## src/rtl/trace_pkg.sv

```systemverilog
// Shared types for the retirement trace: record layout, decode class and
// the valid-tagged stage slot used by the pipeline shadow.
package trace_pkg;

    typedef enum logic [1:0] {
        CLS_NONE = 2'b00,
        CLS_R    = 2'b01,
        CLS_I    = 2'b10,
        CLS_J    = 2'b11
    } instr_class_e;

    typedef struct packed {
        logic [31:0]  pc;
        logic [31:0]  instr;
        instr_class_e cls;
        logic [4:0]   rs;
        logic [4:0]   rt;
        logic [4:0]   rd;
        logic [31:0]  rs_val;
        logic [31:0]  rt_val;
        logic [31:0]  dest_val;
    } trace_rec_t;

    typedef struct packed {
        logic       valid;
        trace_rec_t rec;
    } stage_slot_t;

    // An ambiguous decode (zero or several flags) is recorded as no class.
    function automatic instr_class_e encode_class(input logic r, input logic i, input logic j);
        case ({r, i, j})
            3'b100:  return CLS_R;
            3'b010:  return CLS_I;
            3'b001:  return CLS_J;
            default: return CLS_NONE;
        endcase
    endfunction

endpackage

```

## src/rtl/trace_fifo.sv

```systemverilog
// Record FIFO with a valid/ready head. A push while full is accepted only
// when the head is popped on the same edge; otherwise the caller sees a drop.
module trace_fifo
    import trace_pkg::*;
#(
    parameter int DEPTH = 4
) (
    input  logic                   clk,
    input  logic                   reset,
    input  logic                   push,
    input  trace_rec_t             push_data,
    input  logic                   pop_ready,
    output logic                   head_valid,
    output trace_rec_t             head_data,
    output logic                   full,
    output logic [$clog2(DEPTH):0] level
);

    localparam int AW = $clog2(DEPTH);
    localparam int LW = AW + 1;

    trace_rec_t     mem [DEPTH];
    logic [AW-1:0]  wr_ptr;
    logic [AW-1:0]  rd_ptr;
    logic [LW-1:0]  count;
    logic           pop;
    logic           do_push;

    assign head_valid = (count != '0);
    assign full       = (count == LW'(DEPTH));
    assign pop        = head_valid && pop_ready;
    assign do_push    = push && (!full || pop);
    assign level      = count;
    assign head_data  = head_valid ? mem[rd_ptr] : '0;

    // NOTE: state registers use non-blocking assignments so every flop samples pre-edge values.
    always_ff @(posedge clk) begin
        if (reset) begin
            wr_ptr <= '0;
            rd_ptr <= '0;
            count  <= '0;
        end else begin
            if (do_push) wr_ptr <= wr_ptr + 1'b1;
            if (pop)     rd_ptr <= rd_ptr + 1'b1;
            case ({do_push, pop})
                2'b10:   count <= count + 1'b1;
                2'b01:   count <= count - 1'b1;
                default: ;
            endcase
        end
    end

    // NOTE: storage is not reset; the count gates visibility and the head is forced to zero when empty.
    always_ff @(posedge clk) begin
        if (do_push) mem[wr_ptr] <= push_data;
    end

endmodule

```

## src/rtl/retire_trace_gen.sv

```systemverilog
// Shadows the 5-stage pipeline with valid-tagged slots and emits one trace
// record per retired instruction through a small FIFO.
module retire_trace_gen
    import trace_pkg::*;
#(
    parameter int DEPTH = 4,
    parameter int CNT_W = 16
) (
    input  logic                   clk,
    input  logic                   reset,
    input  logic                   fetch_valid,
    input  logic [31:0]            pc_fetch,
    input  logic [31:0]            instr_fetch,
    input  logic                   stall,
    input  logic                   flush,
    input  logic                   is_r_type_iss,
    input  logic                   is_i_type_iss,
    input  logic                   is_j_type_iss,
    input  logic [4:0]             rs_iss,
    input  logic [4:0]             rt_iss,
    input  logic [4:0]             rd_iss,
    input  logic [31:0]            rs_val_ex,
    input  logic [31:0]            rt_val_ex,
    input  logic                   instr_retired_wb,
    input  logic                   reg_wr_wb,
    input  logic [31:0]            wr_data_wb,
    output logic                   trace_valid,
    input  logic                   trace_ready,
    output logic [31:0]            trace_pc,
    output logic [31:0]            trace_instr,
    output logic [1:0]             trace_type,
    output logic [4:0]             trace_rs,
    output logic [4:0]             trace_rt,
    output logic [4:0]             trace_rd,
    output logic [31:0]            trace_rs_val,
    output logic [31:0]            trace_rt_val,
    output logic [31:0]            trace_dest_val,
    output logic                   trace_overflow,
    output logic                   trace_proto_err,
    output logic [CNT_W-1:0]       drop_count,
    output logic [$clog2(DEPTH):0] fifo_level
);

    stage_slot_t iss_q, ex_q, mem_q, wb_q;
    stage_slot_t iss_d, ex_d, mem_d, wb_d;
    trace_rec_t  push_rec, head_rec;
    logic        push, pop, full, dropped;

    assign push    = instr_retired_wb && wb_q.valid;
    assign pop     = trace_valid && trace_ready;
    assign dropped = push && full && !pop;

    // NOTE: every always_comb output gets a default first so no path infers a latch.
    always_comb begin
        iss_d = iss_q;
        ex_d  = ex_q;
        mem_d = mem_q;
        wb_d  = wb_q;
        push_rec          = wb_q.rec;
        push_rec.dest_val = reg_wr_wb ? wr_data_wb : '0;
        if (!stall) begin
            iss_d           = '0;
            iss_d.valid     = fetch_valid;
            iss_d.rec.pc    = pc_fetch;
            iss_d.rec.instr = instr_fetch;
            ex_d            = iss_q;
            ex_d.rec.cls    = encode_class(is_r_type_iss, is_i_type_iss, is_j_type_iss);
            ex_d.rec.rs     = rs_iss;
            ex_d.rec.rt     = rt_iss;
            ex_d.rec.rd     = rd_iss;
            mem_d            = ex_q;
            mem_d.rec.rs_val = rs_val_ex;
            mem_d.rec.rt_val = rt_val_ex;
            wb_d             = mem_q;
        end else if (push) begin
            // A retired slot must not be recorded twice while the pipe is held.
            wb_d.valid = 1'b0;
        end
        if (flush) begin
            iss_d.valid = 1'b0;
            ex_d.valid  = 1'b0;
        end
    end

    always_ff @(posedge clk) begin
        if (reset) begin
            iss_q           <= '0;
            ex_q            <= '0;
            mem_q           <= '0;
            wb_q            <= '0;
            trace_overflow  <= 1'b0;
            trace_proto_err <= 1'b0;
            drop_count      <= '0;
        end else begin
            iss_q <= iss_d;
            ex_q  <= ex_d;
            mem_q <= mem_d;
            wb_q  <= wb_d;
            if (instr_retired_wb && !wb_q.valid) trace_proto_err <= 1'b1;
            if (dropped) begin
                trace_overflow <= 1'b1;
                if (drop_count != {CNT_W{1'b1}}) drop_count <= drop_count + 1'b1;
            end
        end
    end

    trace_fifo #(
        .DEPTH(DEPTH)
    ) u_fifo (
        .clk       (clk),
        .reset     (reset),
        .push      (push),
        .push_data (push_rec),
        .pop_ready (trace_ready),
        .head_valid(trace_valid),
        .head_data (head_rec),
        .full      (full),
        .level     (fifo_level)
    );

    assign trace_pc       = head_rec.pc;
    assign trace_instr    = head_rec.instr;
    assign trace_type     = head_rec.cls;
    assign trace_rs       = head_rec.rs;
    assign trace_rt       = head_rec.rt;
    assign trace_rd       = head_rec.rd;
    assign trace_rs_val   = head_rec.rs_val;
    assign trace_rt_val   = head_rec.rt_val;
    assign trace_dest_val = head_rec.dest_val;

endmodule

```

## config.mk

```make
export PLATFORM = ihp-sg13g2
export DESIGN_NAME = retire_trace_gen
export DESIGN_NICKNAME = d
export VERILOG_FILES = /design/src/rtl/trace_pkg.sv /design/src/rtl/trace_fifo.sv /design/src/rtl/retire_trace_gen.sv
export SDC_FILE = /design/constraint.sdc
export NUM_CORES = 1
export LEC_CHECK = 0
export BUFFER_PORTS_ARGS = -buffer_cell sg13g2_buf_4
export CORE_MARGIN = 17
export CORE_UTILIZATION = 64
export CTS_CLUSTER_SIZE = 8
export DETAILED_ROUTE_END_ITERATION = 8
export GPL_TIMING_DRIVEN = 0
export PLACE_DENSITY = 0.88
export SYNTH_ARGS = -nofsm -noshare
export SYNTH_HDL_FRONTEND = slang
export SYNTH_SLANG_ARGS = --single-unit
```

## constraint.sdc

```tcl
create_clock -name clk -period 3.77 [get_ports clk]
set_input_delay 0.754 -clock clk [delete_from_list [all_inputs] [get_ports clk]]
set_output_delay 0.754 -clock clk [all_outputs]
set_load 0.01 [all_outputs]
```

==> metrics, run 1 <==
DR vias 38,000; worst hold path class flop to flop; RSZ-0062 raised after global routing no; dpl cell area 0.113 mm^2; Top FF cell, synth dfrbpq_1; clock root cell buf_16; Yosys top cell area share 59.4%; main area contributors after synthesis dfrbpq_1 (59%), mux2_1 (11%), mux4_1 (7.0%); I/O Pins 385; sequential area share after synthesis 59.4%; post-cts sizing count 0; gpl congestion 0.533; drt drc 0; synthesized flop and latch total 1,174; outcome finished with violations; P&R area growth vs syn 26.4%; Setup Fix Bufs, Post-CTS 0; Setup-failing EPs final 0; Final Critical Period 3.15 ns; initial antenna violation count 1; Maximum Capacitance Violations 0; Rows 102; CTS Buf Count 196; Die H 423 um; Overall Power 29.9 mW; dpl ws 1.05 ns; GRT Total Usage 15.0%; DRC marker count from the first detailed-route iteration 2,377; Final Hold Vio Count 0; PwrDens 244 mW/mm^2; total gr overflow 0; Worst Setup Path Type flop to output pin; failing checks fanout limit; Pre-antenna DRT Iters 5; max_slew headroom 80.6%; max-fanout violation count 1; skew final 0.0183 ns; clock sink count 1,174; flop2flop setup slack 1.87 ns; HPWL after DPL 152,000 um; vias per cell 5.96; H-tree depth 5; Initial Util 64.7%; Setup WS post-layout 0.618 ns; Final Cycle Share 83.6%; Least-Margin Pin Slew 0.486 ns; wire per inst 33.4 um; WL final 213,000 um; hold buffers post-CTS 0; largest net degree at the start of global routing 17; Core Area 0.150 mm^2; Worst-Skew Late Latency 0.41 ns; Yosys warning count 1; number of distinct library cells after synthesis 34; Post-Syn Area per Cell 22.3 um^2; Leakage 2760 nW; DIE AREA 0.179 mm^2; CP Data Arrival Time 2.40 ns; CP startpoint kind flop; crit path capture type output pin; Post-Syn Area 0.0968 mm^2; Total Nets Final 6,547; first-pass GRT wire length 313,000 um; Synth area leader dfrbpq_1; port bufs 379; synthesized instance count 4,333; WP data required 3.02 ns; Crit Path Max Fanout 8; fmax 0.317 GHz; Final Max Tran Viols 0; Tapcells 0; Fin Setup TNS 0 ns; worst ir drop on vdd 16,200 uV; fraction of layout cells with a size suffix above 1 11.8%; Clock transition at path regs 0.02 ns; vias in the first global route 39,400; Antenna Violating Nets Remaining 0; Die X-Extent 423 um; CTS tree built; design area 0.122 mm^2; CTS Buffer Depth 4
-- worst paths after layout --
kind / start / to / cells past startpoint
setup reg to reg: u_fifo.level[1] / u_fifo.mem[3][23] / 12
hold / removal: u_fifo.mem[2][15] / u_fifo.mem[2][15] / 2
setup / recovery: flop / trace_pc[24] / 8
hold reg to reg: u_fifo.mem[2][15] / u_fifo.mem[2][15] / 2
-- synth_stat cells (all sizes together) (5+ instances only) --
master,n
a21oi,457
nand2b,435
inv,11
nor2b,183
and4,8
mux4,177
and2,5
nand2,602
nand3,6
mux2,581
nor3,13
o21ai,134
dfrbpq,1174
xnor2,5
nand4,7
buf,497
nor2,21
-- power breakdown --
part           switching, mW  internal (mW)  total [mW]
logic                  0.502          0.277       0.780
clock network           3.91           8.06        12.0
registers             0.0492           17.1        17.1
-- final cells by class --
| type | count | area [um^2] |
|---|---|---|
| Sequential cell | 1174 | 57500 |
| Multi-Input combinational cell | 2650 | 33500 |
| Fill cell | 4788 | 27400 |
| Clock buffer | 209 | 9480 |
| Tie cell | 1174 | 8520 |
| Timing Repair Buffer | 657 | 7520 |
| Buffer | 497 | 5710 |
| Inverter | 11 | 59.9 |
| Clock inverter | 1 | 7.26 |
| Antenna cell | 1 | 5.44 |
-- state kept, by name, indices dropped and copies added, names as in the netlist, named ones only --
signal,count
u_fifo.mem,708
mem_q,146
trace_proto_err,1
drop_count,16
iss_q,65
ex_q,82
u_fifo.level,3
trace_overflow,1
u_fifo.rd_ptr,2
push_rec,145
u_fifo.wr_ptr,2
wb_q,1
-- cell usage in the layout, fill, tap and decap left out, drive strengths merged --
cell type / n
xor2: 3
o21ai: 134
nand3b: 4
a21oi: 457
buf: 1363
mux2: 581
nand2: 602
nand2b: 435
a21o: 1
and4: 8
nand3: 6
tiehi: 1174
nor2b: 183
nand4: 7
inv: 12
a221oi: 2
and2: 5
nor2: 21
dfrbpq: 1174
or2: 1
nor4: 3
mux4: 177
nor3: 13
xnor2: 5
a22oi: 2
antennanp: 1
-- per-layer routing --
layer / track usage (%) / routed length, um
Metal5: 0 / 39
Metal4: 1.29 / 11600
Metal3: 22.4 / 88100
Metal2: 38.0 / 113000
-- cell families (layout without fill, tap and decap cells) --
kind of cell    Yosys count  after routing  synth area share (%)
compound gates          596            596                  5.61
xor+xnor                  8              8                 0.120
buf+inv                 508           1375                  5.96
flops                  1174           1174                  59.4
mux                     758            758                  17.9
other cells               1           1175               0.00750
simple gates           1288           1288                  11.0
-- worst max-delay path, stage by stage, from the launching register on --
cell and delay (ns):
dfrbpq_1 0.16, buf_1 0.10, buf_2 0.15, buf_1 0.41, buf_4 0.25, buf_1 0.36
mux4_1 0.31, nor2b_1 0.13, buf_4 0.11
-- metrics by stage --
stage | hold WS (ns) | utilization, % | instances
6_report | 0.282 | 81.7 | 6374
5_1_grt | 0.299 | 81.7 | 6373
4_1_cts | 0.281 | 81.7 | 6369
3_5_place_dp | 0.276 | 75.3 | 6159
3_3_place_gp | 0.271 | 74.0 | 5885
2_1_floorplan | 0.262 | - | 5506
Power figures use the tool's default switching activity.
==> run 2, diff against run 1 <==
--- a/config.mk
+++ b/config.mk
@@ -7,11 +7,11 @@
 export LEC_CHECK = 0
 export BUFFER_PORTS_ARGS = -buffer_cell sg13g2_buf_4
 export CORE_MARGIN = 17
-export CORE_UTILIZATION = 64
+export CORE_UTILIZATION = 54
 export CTS_CLUSTER_SIZE = 8
 export DETAILED_ROUTE_END_ITERATION = 8
 export GPL_TIMING_DRIVEN = 0
-export PLACE_DENSITY = 0.88
+export PLACE_DENSITY = 0.78
 export SYNTH_ARGS = -nofsm -noshare
 export SYNTH_HDL_FRONTEND = slang
 export SYNTH_SLANG_ARGS = --single-unit
==> constraint.sdc (replaced) <==
create_clock -name clk -period 2.6 [get_ports clk]
set_input_delay 0.52 -clock clk [delete_from_list [all_inputs] [get_ports clk]]
set_output_delay 0.52 -clock clk [all_outputs]
set_load 0.01 [all_outputs]
==> metrics, run 2 (synthesis gave the netlist of run 1 again) <==
outcome finished with violations; failing checks fanout limit; Final Cycle Share 93.1%; commonest cells after routing, fill and taps aside dfrbpq_1 (1,174), tiehi (1,174), nand2_1 (601), buf_1 (594), mux2_1 (581); # diodes 0; CTS Buffer Depth 4; Core Area 0.177 mm^2; Clock transition at path regs 0.03 ns; Antenna Violating Nets Remaining 0; GRT Total Usage 12.0%; Sw Share 14.7%; RSZ-0062 raised after global routing no; Setup Fix Bufs, Post-CTS 0; WP data required 2.08 ns; max-fanout violation count 1; worst hold path class input pin to flop; first-pass GRT wire length 293,000 um; clock sink count 1,174; Leakage 4380 nW; Metal3 WL 86,700 um; DR WL Metal4 4920 um; Logic pwr share 2.5%; Clk pwr share 40.1%; flop2flop setup slack 0.69 ns; P&R area growth vs syn 26.4%; Tapcells 0; placed cell count 6,158; Setup WS post-layout 0.179 ns; switching component of the power 6.37 mW; Least-Margin Pin Slew 0.436 ns; Post-Layout Cell Count 6,373; Final Hold Vio Count 0; worst hold margin 0.237 ns; vias per cell 5.61; Fin Setup TNS 0 ns; Worst-Skew Late Latency 0.42 ns; Die H 457 um; Crit Path Max Fanout 8; Rows 111; Reg power frac 57.4%; HPWL after DPL 151,000 um; wire per inst 30.9 um; Maximum Capacitance Violations 0; Die X-Extent 457 um; PwrDens 353 mW/mm^2; Final Critical Period 2.42 ns; Int Pwr 36.8 mW; CTS tree built; Total Nets Final 6,547; initial antenna violation count 4; total gr overflow 0; largest net degree at the start of global routing 17; DR vias 35,700; gpl congestion 0.514; DRC marker count from the first detailed-route iteration 2,021; H-tree depth 5; Pre-antenna DRT Iters 5; DIE AREA 0.209 mm^2; max_slew headroom 82.6%; CP Data Arrival Time 1.90 ns; Initial Util 54.6%; Final Max Tran Viols 0; skew final 0.0128 ns; fmax 0.413 GHz; dpl ws 0.0477 ns; vias in the first global route 38,100; hold buffers post-CTS 0; hold path cells 2; drt drc 0; port bufs 379; I/O Pins 385; worst ir drop on vdd 9970 uV; fraction of layout cells with a size suffix above 1 12.2%; Largest register FFs 708; WL final 197,000 um; reg2reg path depth 12; most flop-heavy register u_fifo.mem; Metal2 Wirelength 105,000 um; Setup-failing EPs final 0; crit path capture type output pin; Worst Setup Path Type flop to output pin; CTS Buf Count 196; clock root cell buf_16; CP startpoint kind flop
run 2: cell count changes in the layout (fill, tap and decap cells not counted), sizes merged:
cell,delta
antennanp,-1
run 2: cell type report:
cell class / instances / area, um^2
Fill cell: 7527 / 55000
Tie cell: 1174 / 8520
Clock buffer: 209 / 9480
Sequential cell: 1174 / 57500
Inverter: 11 / 59.9
Clock inverter: 1 / 7.26
Buffer: 497 / 5730
Timing Repair Buffer: 657 / 7580
Multi-Input combinational cell: 2650 / 33500
run 2: final timing paths:
path | from | end
setup reg to reg | u_fifo.level[1] | u_fifo.mem[0][27]
setup / recovery | u_fifo.level[1] | trace_rt_val[7]
hold reg to reg | u_fifo.mem[1][20] | u_fifo.mem[1][20]
hold / removal | flush | ex_q[177]
run 2: through the flow:
stage	util (%)	cell area, um^2	total power [mW]
2_1_floorplan	-	105000	25.6
3_3_place_gp	62.5	111000	26.0
3_5_place_dp	63.6	113000	26.0
4_1_cts	69.0	122000	43.2
5_1_grt	69.0	122000	44.0
6_report	69.0	122000	43.2
run 2: per-layer routing:
metal	track usage [%]	part of all wire, %	up-vias
Metal5	0	0.0071	-
Metal4	0.162	2.5	2
Metal3	19.1	44	643
Metal2	29.6	53	16300
Metal1	-	-	18700
run 2: critical path, stage by stage (launching register included):
cell and delay [ns]:
dfrbpq_1 0.18, buf_4 0.08, buf_1 0.14, nor3_1 0.12, buf_2 0.18, buf_4 0.20, buf_2 0.12, buf_1 0.21
nor2b_1 0.16, buf_4 0.12
run 2: power groups by stage:
stage / Combinational (mW) / Sequential, mW / Clock [mW]
4_1_cts: 1.05 / 24.8 / 17.3
6_report: 1.08 / 24.8 / 17.3
3_5_place_dp: 1.04 / 25.0 / 0
2_1_floorplan: 0.607 / 25.0 / 0
3_3_place_gp: 0.975 / 25.0 / 0
5_1_grt: 1.21 / 24.8 / 18.0
run 2: what timing repair did:
action | in CTS | in global routing
gates resized for setup | 25 | 10
endpoints found under the hold margin | 0 | 0
endpoints found under the setup margin | 134 | 30
